### src/rtl/mountaincar_pkg.sv
// Shared constants and types for MountainCar environment sequencers.
// Floats are handled purely as IEEE-754 single-precision bit patterns.
package mountaincar_pkg;

  localparam logic [31:0] GOAL_POS = 32'h3F000000;
  localparam logic [31:0] MIN_POS  = 32'hBF99999A;
  localparam logic [31:0] FZERO    = 32'h00000000;
  localparam logic [31:0] NZERO    = 32'h80000000;

  localparam logic [1:0] ACT_LEFT  = 2'd0;
  localparam logic [1:0] ACT_NONE  = 2'd1;
  localparam logic [1:0] ACT_RIGHT = 2'd2;

  typedef enum logic [3:0] {
    S_IDLE,
    S_READY,
    S_VEL_REQ,
    S_VEL_WAIT,
    S_POS_REQ,
    S_POS_WAIT,
    S_FIXUP,
    S_OBS,
    S_ERR
  } state_t;

endpackage

### src/rtl/mountaincar_term_check.sv
// Combinational end-of-step rules: left-wall velocity clamp, goal and truncation.
// Bit-level float compares; valid because only non-negative magnitudes are ordered.
module mountaincar_term_check
  import mountaincar_pkg::*;
#(
  parameter int POS_WL    = 32,
  parameter int VEL_WL    = 32,
  parameter int CNT_WL    = 16,
  parameter int MAX_STEPS = 200
) (
  input  logic [POS_WL-1:0] pos,
  input  logic [VEL_WL-1:0] vel,
  input  logic [CNT_WL-1:0] step_cnt,
  output logic [VEL_WL-1:0] vel_fix,
  output logic              done,
  output logic              trunc
);

  logic at_wall;
  logic vel_neg;
  logic pos_goal;
  logic vel_fix_nonneg;

  // -0.0 is not a leftward velocity, so it survives the wall clamp untouched
  assign at_wall        = (pos == POS_WL'(MIN_POS));
  assign vel_neg        = vel[VEL_WL-1] && (vel != VEL_WL'(NZERO));
  assign vel_fix        = (at_wall && vel_neg) ? VEL_WL'(FZERO) : vel;

  assign pos_goal       = !pos[POS_WL-1] && (pos >= POS_WL'(GOAL_POS));
  assign vel_fix_nonneg = !vel_fix[VEL_WL-1] || (vel_fix == VEL_WL'(NZERO));
  assign done           = pos_goal && vel_fix_nonneg;
  assign trunc          = (step_cnt == CNT_WL'(MAX_STEPS)) && !done;

endmodule

### src/rtl/mountaincar_step_ctrl.sv
// MountainCar episode/step sequencer: owns (pos, vel), drives the velocity and
// position engines for each accepted action and returns an observation.
module mountaincar_step_ctrl
  import mountaincar_pkg::*;
#(
  parameter int VEL_WL    = 32,
  parameter int POS_WL    = 32,
  parameter int ACT_WL    = 2,
  parameter int MAX_STEPS = 200,
  parameter int CNT_WL    = 16,
  parameter int TIMEOUT   = 64
) (
  input  logic              i_clk,
  input  logic              i_rst_n,
  input  logic              i_reset_req,
  input  logic [POS_WL-1:0] i_init_pos,
  input  logic              i_act_valid,
  input  logic [ACT_WL-1:0] i_act,
  output logic              o_act_ready,
  output logic              o_obs_valid,
  input  logic              i_obs_ready,
  output logic [POS_WL-1:0] o_pos,
  output logic [VEL_WL-1:0] o_vel,
  output logic              o_done,
  output logic              o_trunc,
  output logic [CNT_WL-1:0] o_step_cnt,
  output logic              o_err,
  output logic              o_ve_ena,
  output logic [VEL_WL-1:0] o_ve_vel,
  output logic [POS_WL-1:0] o_ve_pos,
  output logic [ACT_WL-1:0] o_ve_act,
  input  logic              i_ve_valid,
  input  logic [VEL_WL-1:0] i_ve_vel,
  output logic              o_pe_ena,
  output logic [POS_WL-1:0] o_pe_pos,
  output logic [VEL_WL-1:0] o_pe_vel,
  input  logic              i_pe_valid,
  input  logic [POS_WL-1:0] i_pe_pos
);

  // state      | meaning
  // IDLE       | after reset, waiting for the first episode start
  // READY      | offering o_act_ready unless the episode has ended
  // VEL_REQ    | one-cycle velocity engine start
  // VEL_WAIT   | waiting for velocity result, timeout armed
  // POS_REQ    | one-cycle position engine start
  // POS_WAIT   | waiting for position result, timeout armed
  // FIXUP      | apply wall / goal / truncation rules
  // OBS        | observation offered to the agent
  // ERR        | engine timed out; only an episode reset leaves

  localparam int TMR_WL = $clog2(TIMEOUT + 1);

  state_t              state;
  logic [POS_WL-1:0]   pos_q;
  logic [VEL_WL-1:0]   vel_q;
  logic [ACT_WL-1:0]   act_q;
  logic [CNT_WL-1:0]   step_cnt_q;
  logic [TMR_WL-1:0]   tmr;
  logic                done_q;
  logic                trunc_q;
  logic                err_q;
  logic                ve_ena_q;
  logic                pe_ena_q;
  logic                act_ready_q;
  logic                obs_valid_q;

  logic [VEL_WL-1:0]   fix_vel;
  logic                fix_done;
  logic                fix_trunc;
  logic                reset_ok;

  mountaincar_term_check #(
    .POS_WL   (POS_WL),
    .VEL_WL   (VEL_WL),
    .CNT_WL   (CNT_WL),
    .MAX_STEPS(MAX_STEPS)
  ) u_term_check (
    .pos     (pos_q),
    .vel     (vel_q),
    .step_cnt(step_cnt_q),
    .vel_fix (fix_vel),
    .done    (fix_done),
    .trunc   (fix_trunc)
  );

  assign reset_ok = i_reset_req &&
                    ((state == S_IDLE) || (state == S_READY) ||
                     (state == S_OBS)  || (state == S_ERR));

  always_ff @(posedge i_clk or negedge i_rst_n) begin
    if (!i_rst_n) begin
      state       <= S_IDLE;
      pos_q       <= '0;
      vel_q       <= '0;
      act_q       <= '0;
      step_cnt_q  <= '0;
      tmr         <= '0;
      done_q      <= 1'b0;
      trunc_q     <= 1'b0;
      err_q       <= 1'b0;
      ve_ena_q    <= 1'b0;
      pe_ena_q    <= 1'b0;
      act_ready_q <= 1'b0;
      obs_valid_q <= 1'b0;
    end else begin
      ve_ena_q <= 1'b0;
      pe_ena_q <= 1'b0;
      if (reset_ok) begin
        pos_q       <= i_init_pos;
        vel_q       <= '0;
        step_cnt_q  <= '0;
        done_q      <= 1'b0;
        trunc_q     <= 1'b0;
        err_q       <= 1'b0;
        act_ready_q <= 1'b0;
        obs_valid_q <= 1'b1;
        state       <= S_OBS;
      end else begin
        case (state)
          S_READY: begin
            if (act_ready_q && i_act_valid) begin
              act_q       <= i_act;
              if (step_cnt_q != '1) step_cnt_q <= step_cnt_q + 1'b1;
              act_ready_q <= 1'b0;
              ve_ena_q    <= 1'b1;
              state       <= S_VEL_REQ;
            end
          end
          S_VEL_REQ: begin
            tmr   <= TMR_WL'(TIMEOUT - 1);
            state <= S_VEL_WAIT;
          end
          S_VEL_WAIT: begin
            if (i_ve_valid) begin
              vel_q    <= i_ve_vel;
              pe_ena_q <= 1'b1;
              state    <= S_POS_REQ;
            end else if (tmr == '0) begin
              err_q <= 1'b1;
              state <= S_ERR;
            end else begin
              tmr <= tmr - 1'b1;
            end
          end
          S_POS_REQ: begin
            tmr   <= TMR_WL'(TIMEOUT - 1);
            state <= S_POS_WAIT;
          end
          S_POS_WAIT: begin
            if (i_pe_valid) begin
              pos_q <= i_pe_pos;
              state <= S_FIXUP;
            end else if (tmr == '0) begin
              err_q <= 1'b1;
              state <= S_ERR;
            end else begin
              tmr <= tmr - 1'b1;
            end
          end
          S_FIXUP: begin
            vel_q       <= fix_vel;
            done_q      <= fix_done;
            trunc_q     <= fix_trunc;
            obs_valid_q <= 1'b1;
            state       <= S_OBS;
          end
          S_OBS: begin
            if (i_obs_ready) begin
              obs_valid_q <= 1'b0;
              act_ready_q <= !done_q && !trunc_q;
              state       <= S_READY;
            end
          end
          S_IDLE, S_ERR: ;
          default: state <= S_IDLE;
        endcase
      end
    end
  end

  assign o_act_ready = act_ready_q;
  assign o_obs_valid = obs_valid_q;
  assign o_pos       = pos_q;
  assign o_vel       = vel_q;
  assign o_done      = done_q;
  assign o_trunc     = trunc_q;
  assign o_step_cnt  = step_cnt_q;
  assign o_err       = err_q;
  assign o_ve_ena    = ve_ena_q;
  assign o_ve_vel    = vel_q;
  assign o_ve_pos    = pos_q;
  assign o_ve_act    = act_q;
  assign o_pe_ena    = pe_ena_q;
  assign o_pe_pos    = pos_q;
  assign o_pe_vel    = vel_q;

endmodule

### config.mk
export PLATFORM = asap7
export DESIGN_NAME = mountaincar_step_ctrl
export DESIGN_NICKNAME = d
export VERILOG_FILES = /design/src/rtl/mountaincar_pkg.sv /design/src/rtl/mountaincar_term_check.sv /design/src/rtl/mountaincar_step_ctrl.sv
export SDC_FILE = /design/constraint.sdc
export NUM_CORES = 1
export LEC_CHECK = 0
export ABC_AREA = 1
export BUFFER_PORTS_ARGS = -buffer_cell BUFx2_ASAP7_75t_R
export CELL_PAD_IN_SITES_DETAIL_PLACEMENT = 1
export CELL_PAD_IN_SITES_GLOBAL_PLACEMENT = 2
export CORE_MARGIN = 1
export CORE_UTILIZATION = 32
export CORNER = WC
export DETAILED_ROUTE_END_ITERATION = 8
export MAX_ROUTING_LAYER = M5
export PLACE_DENSITY = 0.93
export SKIP_CTS_REPAIR_TIMING = 1
export SLEW_MARGIN = 10
export SYNTH_ARGS = -nofsm -noshare
export SYNTH_HDL_FRONTEND = slang
export SYNTH_SLANG_ARGS = --single-unit
### constraint.sdc
# times in ps, capacitances in fF
create_clock -name i_clk -period 1000 [get_ports i_clk]
set_input_delay 100 -clock i_clk [delete_from_list [all_inputs] [get_ports i_clk]]
set_output_delay 100 -clock i_clk [all_outputs]
set_load 5 [all_outputs]
## Yosys cells after proc, flatten, opt, wreduce, memory -nomap -nowiden

Index checks and enable logic that the tools add are counted.
W data, S select, Z words.

- Bits in registers: 100
- Bits of input ports: 105
- Output and inout bits: 217
- Word-level logic and storage cells: 123

- Add/subtract/negate cells: 2
- Magnitude comparators: 1
- Equality and inequality tests: 21
- Mux-type cells: 44
- Bitwise gates (word level): 1
- Reductions and logical operators: 41

Operator list:

| kind | number |
|---|---|
| $mux W32 | 6 |
| $eq A32 B32 Y1 const B | 2 |
| $mux W16 | 4 |
| $pmux W32 S2 | 1 |
| $ge A32 B30 Y1 const B | 1 |
| $ne A32 B32 Y1 const B | 1 |
| $pmux W4 S8 | 1 |
| $mux W4 | 6 |
| $mux W7 | 3 |
| $pmux W7 S3 | 1 |
| $mux W1 | 19 |
| $add A16 B1 Y16 const B | 1 |
| $eq A16 B8 Y1 const B | 1 |
| $eq A4 B3 Y1 const B | 4 |
| $ne A16 B16 Y1 const B | 1 |
| $reduce_and A3 Y1 | 5 |
| $reduce_bool A3 Y1 | 5 |
| $ne A3 B3 Y1 const B | 4 |
| $reduce_bool A2 Y1 | 6 |
| $eq A4 B2 Y1 const B | 2 |
| $logic_and A1 B1 Y1 | 8 |
| $logic_not A7 Y1 | 1 |
| $sub A7 B1 Y7 const B | 1 |
| $ne A2 B2 Y1 const B | 3 |
| other kinds (11) | 23 |

## Logic depth before layout (Yosys ltp)

Gate-level depths: netlist of the first run.

- Depth in word-level cells: 11
- Depth in mapped cells: 12
- Gate-level depth less buffers: 12

## By module

From an unflattened synthesis of the first run, not the netlist that was laid out.

- Cells, all modules: 1025
- Area, all modules: 115.269 sq um

By module, submodules not included:

| module | times used | cells an instance | area an instance (sq um) | seq. area each (sq um) |
|---|---|---|---|---|
| mountaincar_step_ctrl | 1 | 865 | 101.054 | 37.908 |
| mountaincar_term_check | 1 | 160 | 14.216 | 0.000 |

## Worst setup path after synthesis of the first run

OpenSTA, ideal clock, no wires.

- Path kind: register to register
- Start point: register step_cnt_q[0], in the netlist o_step_cnt[0]
- End point: register step_cnt_q[1], in the netlist o_step_cnt[1]
- Setup time: 40.3 ps
- Data arrival time: 425.1 ps
- Required time: 959.7 ps
- Slack: 534.6 ps
- Stages on the path, launching flop included: 10
- Buffers on the path: 1
- Period minus slack after synthesis: 465.4 ps
- Cells stage by stage: DFFASRHQNx1 -> NOR2x2 -> NAND2x2 -> NOR3x2 -> NAND3x2 -> NOR3x2 -> AOI21x1 -> BUFx6f -> OAI21x1 -> OAI21x1

- Word-level cells in the longest chain between the ends: 5
- Elaborated cells on any way between the ends: 8
- Those cells by class: 1 x add/sub; 1 x eq/ne; 4 x mux; 2 x reduce/logical

RTL lines:

| element | RTL line | RTL |
|---|---|---|
| start: declaration | mountaincar_step_ctrl.sv:58 | `logic [CNT_WL-1:0] step_cnt_q;` |
| start signal: assignment | mountaincar_step_ctrl.sv:124 | `if (step_cnt_q != '1) step_cnt_q <= step_cnt_q + 1'b1;` |
| $add A16 B1 Y16 | mountaincar_step_ctrl.sv:124 |  |
| $mux W16 | mountaincar_step_ctrl.sv:124 |  |
| $mux W16 | mountaincar_step_ctrl.sv:122 | `if (act_ready_q && i_act_valid) begin` |
| $mux W16 | mountaincar_step_ctrl.sv:120 | `case (state)` |
| $mux W16 | mountaincar_step_ctrl.sv:109 | `if (reset_ok) begin` |

Several ways; a longest one is shown, not always the timed one. The select of a mux whose other input is x is not followed.
A chain may end at the register's enable or synchronous reset.

## Final worst setup path of the first run

- Start point: register state[0]
- End point: register vel_q[15], in the netlist o_pe_vel[15]

- Word-level cells in the longest chain between the ends: 7
- Elaborated cells on any way between the ends: 15
- Those cells by class: 6 x eq/ne; 2 x mux; 7 x reduce/logical

RTL lines:

| element | RTL line | RTL |
|---|---|---|
| start: declaration | mountaincar_step_ctrl.sv:54 | `state_t state;` |
| start signal: assignment | mountaincar_step_ctrl.sv:93 | `state <= S_IDLE;` |
| start signal: assignment | mountaincar_step_ctrl.sv:118 | `state <= S_OBS;` |
| start signal: assignment | mountaincar_step_ctrl.sv:127 | `state <= S_VEL_REQ;` |
| $eq A4 B1 Y1 / $logic_not A4 Y1 (equally long branches) | mountaincar_step_ctrl.sv:88 | `((state == S_IDLE) \|\| (state == S_READY) \|\|` |
| $logic_or A1 B1 Y1 (2 in a row) | mountaincar_step_ctrl.sv:88 |  |
| $logic_or A1 B1 Y1 | mountaincar_step_ctrl.sv:89 | `(state == S_OBS) \|\| (state == S_ERR));` |
| $logic_and A1 B1 Y1 | mountaincar_step_ctrl.sv:87 | `assign reset_ok = i_reset_req &&` |
| $ne A3 B3 Y1 (no line) / $reduce_bool A3 Y1 (equally long branches) | -- |  |
| $reduce_and A2 Y1 (no line) | -- |  |
| end signal: assignment | mountaincar_step_ctrl.sv:136 | `vel_q <= i_ve_vel;` |
| end signal: assignment | mountaincar_step_ctrl.sv:162 | `vel_q <= fix_vel;` |
| end: declaration | mountaincar_step_ctrl.sv:56 | `logic [VEL_WL-1:0] vel_q;` |

Several ways; a longest one is shown, not always the timed one.

==> results.sh, run 1 <==
export IMPL_p_seq_share_pct=24.3
export IMPL_power_frac_clock_pct=7.5
export IMPL_first_iter_violations=144
export IMPL_overflow=0
export IMPL_initial_core_util_pct=32.4
export IMPL_rsz0062_at_grt="false"
export IMPL_max_clock_path_buffers=2
export IMPL_clock_skew_final_ps=9.98
export IMPL_rows=63
export IMPL_die_width_um=19.2
export IMPL_p_int_uw=322
export IMPL_synth_top_area_share_pct=40.2
export IMPL_wl_m3_um=1130
export IMPL_synth_seq_cells=100
export IMPL_crit_start="state[0]"
export IMPL_leakagePower_uw=1.25
export IMPL_via_per_inst=6.24
export IMPL_fmax_mhz=1460
export IMPL_yosysTopAreaCell="DFFASRHQNx1"
export IMPL_drive_gt1_share_pct=39.1
export IMPL_nFillCells=1940
export IMPL_ff2ff_path_depth=10
export IMPL_tightest_slew_ps=249
export IMPL_whs_ps=19.7
export IMPL_r2r_end="o_pe_vel[15]"
export IMPL_clkSlewWorstSetupHoldPaths_ps=46
export IMPL_wl_m2_um=992
export IMPL_slew_headroom_pct=22.2
export IMPL_hpwl_um=2090
export IMPL_numCtsBuffers=9
export IMPL_ir_drop_v=0.00156
export IMPL_ctsRootBufferMaster="BUFx4"
export IMPL_ys_seq_area_share_pct=40.2
export IMPL_maxCapViolCount=0
export IMPL_setup_viol=0
export IMPL_endpoint_kind="flop"
export IMPL_grt_max_degree=59
export IMPL_yosys_warnings=1
export IMPL_num_antenna_cells=0
export IMPL_synth_async_sr_flop_share_pct=100
export IMPL_reg2reg_from="state[0]"
export IMPL_worstSetupPathType="reg2reg"
export IMPL_ant_nets=0
export IMPL_critical_path_arrival_ps=777
export IMPL_power_uw=741
export IMPL_die_height_um=19.2
export IMPL_ios=322
export IMPL_cts_max_level=3
export IMPL_vias=7135
export IMPL_reg2reg_setup_slack_ps=314
export IMPL_wl_per_cell_um=2.21
export IMPL_placedCellCount=1127
export IMPL_cp_max_fo=18
export IMPL_grt_pass1_vias=7293
export IMPL_fin_crit_sh_pct=68.6
export IMPL_hold_path_class="in2reg"
export IMPL_synthFlopType="DFFASRHQNx1"
export IMPL_status="completed"
export IMPL_core_area_um2=291
export IMPL_grt_pass1_wl_um=3850
export IMPL_grt_usage_pct=10.9
export IMPL_min_period_ps=686
export IMPL_drc_errors=0
export IMPL_cts_sinks=100
export IMPL_synth_most_common_cell="BUFx2"
export IMPL_power_share_combinational_pct=68.2
export IMPL_synthTopCellsByCount="139 x BUFx2, 105 x INVx1, 100 x DFFASRHQNx1"
export IMPL_maxSlewViolCount=0
export IMPL_hold_start="i_pe_pos[18]"
export IMPL_synth_cell_type_count=33
export IMPL_yosys_top_cells_area="DFFASRHQNx1 40%, BUFx2 11%, OAI21x1 10%, NAND2x1 6.1%, AOI22x1 5.1%"
export IMPL_layout_cells_non_filler=1143
export IMPL_dieArea_um2=367
export IMPL_place_congestion=0.615
export IMPL_p_sw_uw=417
export IMPL_finalSetupTns_ps=0
export IMPL_totalWireLength_um=2530
export IMPL_min_to="o_pe_pos[18]"
export IMPL_clk_latency_ps=102
export IMPL_area_growth_pct=23.9
export IMPL_nets=1117
export IMPL_holdPathStages=3
export IMPL_critPathLaunchType="flop"
export IMPL_avgSynthCellArea_um2=0.130
export IMPL_cts_tree="done"
export IMPL_utilization_pct=40.1
export IMPL_finalHoldViolCount=0
export IMPL_io_buffers=321
export IMPL_drtPass1Iterations=3
export IMPL_synthCells=723
export IMPL_power_density_nw_per_um2=6340
export IMPL_swShare_pct=56.3
export IMPL_synth_area_um2=94.3
export IMPL_routed_wl_m4_um=233
export IMPL_crit_required_ps=1091
-- worst max path at each step --
stage / end / slack (ps) / cells after the start
3_3_place_gp: o_pe_vel[12] / 330 / 10
3_5_place_dp: o_pe_vel[15] / 322 / 10
5_1_grt: o_pe_vel[15] / 278 / 10
2_1_floorplan: o_step_cnt[1] / 535 / 9
4_1_cts: o_pe_vel[15] / 316 / 10
6_report: o_pe_vel[15] / 314 / 10
-- placed cells by master, fill, tap and decap left out, types with 2 or more instances in the layout --
cell	instances
XOR2x2	7
NAND2x2	7
DFFASRHQNx1	100
OAI21x1	81
NAND2x1	66
AND4x1	31
BUFx4	10
AO21x1	19
OR4x1	3
INVx3	3
AOI211x1	3
AND2x2	15
AND3x1	18
NAND3x1	6
AOI22x1	33
INVx1	105
BUFx8	2
AOI21x1	22
OA21x2	2
OR3x1	2
NOR2x2	7
NOR2x1	28
TIEHIx1	100
NOR3x2	2
INVx2	9
BUFx2	325
-- logic make-up after synthesis --
logic type | Yosys count | synth area share, %
DFF | 100 | 40.2
and+or+nand+nor | 190 | 20.4
buffers and inverters | 263 | 17.4
AOI/OAI and AO/OA | 162 | 20.8
other | 1 | 0.0464
xor gates and xnor gates | 7 | 1.19
-- power groups by stage --
stage	logic (uW)	registers [uW]	clock network [uW]
detailed placement	509	183	0
global route	528	184	59.5
global placement	505	182	0
CTS	511	180	56.8
finish	505	180	55.7
floorplan	434	175	0
-- flip-flops by register name (all words and copies together) (netlist names) --
signal / cells
o_obs_valid: 1
o_err: 1
o_done: 1
o_trunc: 1
o_pe_ena: 1
o_ve_act: 2
o_step_cnt: 16
tmr: 7
state: 4
o_ve_ena: 1
o_pe_vel: 32
o_act_ready: 1
o_pe_pos: 32
-- metrics by stage --
stage / cell area, um^2 / worst slack (ps)
after CTS: 117 / 316
final: 117 / 314
after floorplan: 98.6 / 535
after global routing: 117 / 278
after global placement: 115 / 330
after detailed placement: 115 / 322
-- area by class of cell --
| type | instances | area, um^2 | area share (%) |
|---|---|---|---|
| tap | 126 | 3.67 | 3.15 |
| sequential | 100 | 37.9 | 32.5 |
| timing repair buffer | 327 | 23.9 | 20.4 |
| multi-input combinational | 359 | 39.9 | 34.2 |
| tie | 100 | 4.37 | 3.74 |
| clock buffer | 12 | 1.47 | 1.26 |
| clock inverter | 4 | 0.365 | 0.312 |
| inverter | 115 | 5.19 | 4.44 |
-- worst max-delay path, cell delays in order, from the launching register on --
cell         delay (ps)
DFFASRHQNx1         132
INVx1                45
AND3x4               55
NOR2x2               21
NAND2x2              20
NAND2x2              55
NAND2x2              52
NOR2x2               28
AOI21x1             107
BUFx2               123
OAI21x1              31
-- routing by layer --
layer,share of wire (%),up-vias,GRT usage (%)
M7,0,-,-
M6,0,0,-
M5,6.9,0,3.91
M4,9.2,154,3.09
M3,45,469,15.7
M2,39,3827,18.6
M1,-,2685,-
Note: power is estimated with default switching activity, not from simulation.
==> run 2, diff against run 1 <==
--- a/config.mk
+++ b/config.mk
@@ -10,11 +10,11 @@
 export CELL_PAD_IN_SITES_DETAIL_PLACEMENT = 1
 export CELL_PAD_IN_SITES_GLOBAL_PLACEMENT = 2
 export CORE_MARGIN = 1
-export CORE_UTILIZATION = 32
+export CORE_UTILIZATION = 30
 export CORNER = WC
 export DETAILED_ROUTE_END_ITERATION = 8
 export MAX_ROUTING_LAYER = M5
-export PLACE_DENSITY = 0.93
+export PLACE_DENSITY = 0.88
 export SKIP_CTS_REPAIR_TIMING = 1
 export SLEW_MARGIN = 10
 export SYNTH_ARGS = -nofsm -noshare
==> constraint.sdc (replaced) <==
# times in ps, capacitances in fF
create_clock -name i_clk -period 699 [get_ports i_clk]
set_input_delay 69.9 -clock i_clk [delete_from_list [all_inputs] [get_ports i_clk]]
set_output_delay 69.9 -clock i_clk [all_outputs]
set_load 5 [all_outputs]
==> results.sh, run 2 (synthesis results as in run 1) <==
export IMPL_min_period_ps=612
export IMPL_fmax_mhz=1630
export IMPL_critical_path_arrival_ps=678
export IMPL_dieArea_um2=389
export IMPL_clk_latency_ps=101
export IMPL_ff2ff_path_depth=10
export IMPL_power_uw=1090
export IMPL_ant_nets=0
export IMPL_cp_max_fo=20
export IMPL_vias=7600
export IMPL_io_buffers=321
export IMPL_use_m4_pct=3.27
export IMPL_m3_usage_pct=14.3
export IMPL_endpoint_kind="flop"
export IMPL_num_antenna_cells=0
export IMPL_max_clock_path_buffers=2
export IMPL_grt_pass1_wl_um=3770
export IMPL_via_per_inst=6.09
export IMPL_area_growth_pct=32.1
export IMPL_clock_skew_final_ps=9.20
export IMPL_rows=65
export IMPL_crit_required_ps=765
export IMPL_status="completed"
export IMPL_core_area_um2=310
export IMPL_slew_headroom_pct=22.9
export IMPL_final_cell_mix="419 x BUFx2, 105 x INVx1, 100 x DFFASRHQNx1, 100 x TIEHIx1, 81 x OAI21x1"
export IMPL_critPathLaunchType="flop"
export IMPL_nets=1218
export IMPL_finalSetupTns_ps=0
export IMPL_setup_viol=0
export IMPL_rsz0062_at_grt="false"
export IMPL_fin_crit_sh_pct=87.5
export IMPL_ir_drop_v=0.00197
export IMPL_nFillCells=2058
export IMPL_hold_path_class="in2reg"
export IMPL_cts_max_level=3
export IMPL_holdPathStages=4
export IMPL_drc_errors=0
export IMPL_finalHoldViolCount=0
export IMPL_ios=322
export IMPL_cts_sinks=100
export IMPL_wl_per_cell_um=2.12
export IMPL_final_common_cell="BUFx2"
export IMPL_maxCapViolCount=0
export IMPL_hpwl_um=2050
export IMPL_grt_max_degree=57
export IMPL_grt_util_m2_pct=17.0
export IMPL_totalWireLength_um=2650
export IMPL_worstSetupPathType="reg2reg"
export IMPL_power_density_nw_per_um2=8730
export IMPL_die_width_um=19.7
export IMPL_ctsRootBufferMaster="BUFx4"
export IMPL_grt_usage_pct=10.0
export IMPL_grt_busiest_layer="M2"
export IMPL_tightest_slew_ps=247
export IMPL_clkSlewWorstSetupHoldPaths_ps=52
export IMPL_utilization_pct=40.2
export IMPL_leakagePower_uw=1.37
export IMPL_maxSlewViolCount=0
export IMPL_overflow=0
export IMPL_cts_tree="done"
export IMPL_grt_pass1_vias=7234
export IMPL_die_height_um=19.7
export IMPL_drive_gt1_share_pct=44.6
export IMPL_initial_core_util_pct=30.4
export IMPL_reg2reg_setup_slack_ps=87
export IMPL_drtPass1Iterations=4
export IMPL_place_congestion=0.619
export IMPL_numCtsBuffers=9
export IMPL_first_iter_violations=142
run 2: cell count changes in the layout (fill, tap and decap cells not counted), sizes merged:
cell,change
INV,+1
BUF,+100
run 2: routing by layer:
metal | routed length [um] | part of all wire (%)
M4 | 256 | 9.7
M5 | 145 | 5.5
M7 | 0 | 0
M2 | 1040 | 39
M3 | 1210 | 46
M6 | 0 | 0
run 2: per-stage QoR:
stage / std cells / area [um^2] / hold WS [ps] / worst slack [ps]
after detailed placement: 1133 / 115 / 82.6 / 114
after floorplan: 822 / 98.6 / 41.7 / 234
after global placement: 1133 / 115 / 82.0 / 126
after CTS: 1149 / 117 / -16.6 / 107
final: 1248 / 125 / 10.7 / 87.3
after global routing: 1248 / 125 / 2.59 / 66.9
run 2: power by group:
part | switching, uW | internal [uW]
clock | 49.9 | 31.5
sequential | 58.6 | 198
combinational | 500 | 249
run 2: worst paths after layout:
| path | from | end |
|---|---|---|
| worst max-delay path | state[0] | o_pe_pos[18] |
| worst min-delay path | i_init_pos[21] | o_pe_pos[21] |
| worst max register to register | state[0] | o_pe_pos[18] |
| worst min register to register | o_pe_pos[31] | o_pe_pos[31] |
| max in group asynchronous | i_rst_n | o_pe_pos[6] |
| min in group asynchronous | i_rst_n | o_step_cnt[10] |
run 2: critical path, stage by stage (launching register included):
cell and delay (ps):
DFFASRHQNx1 133, INVx1 42, AND3x4 54, NOR2x2 22, NAND2x2 20, NAND2x2 54
INVx3 92, BUFx3 74, AOI22x1 25, BUFx2 42, OAI21x1 11
run 2: layout make-up:
type,count,area [um^2],area share [%]
repair buffers,428,31.5,25.3
inverters,115,5.19,4.17
tie cells,100,4.37,3.51
flip-flops and latches,100,37.9,30.4
clock buffers,11,1.33,1.07
well taps,130,3.79,3.04
clock inverters,5,0.510,0.410
multi-input cells,359,39.9,32.1
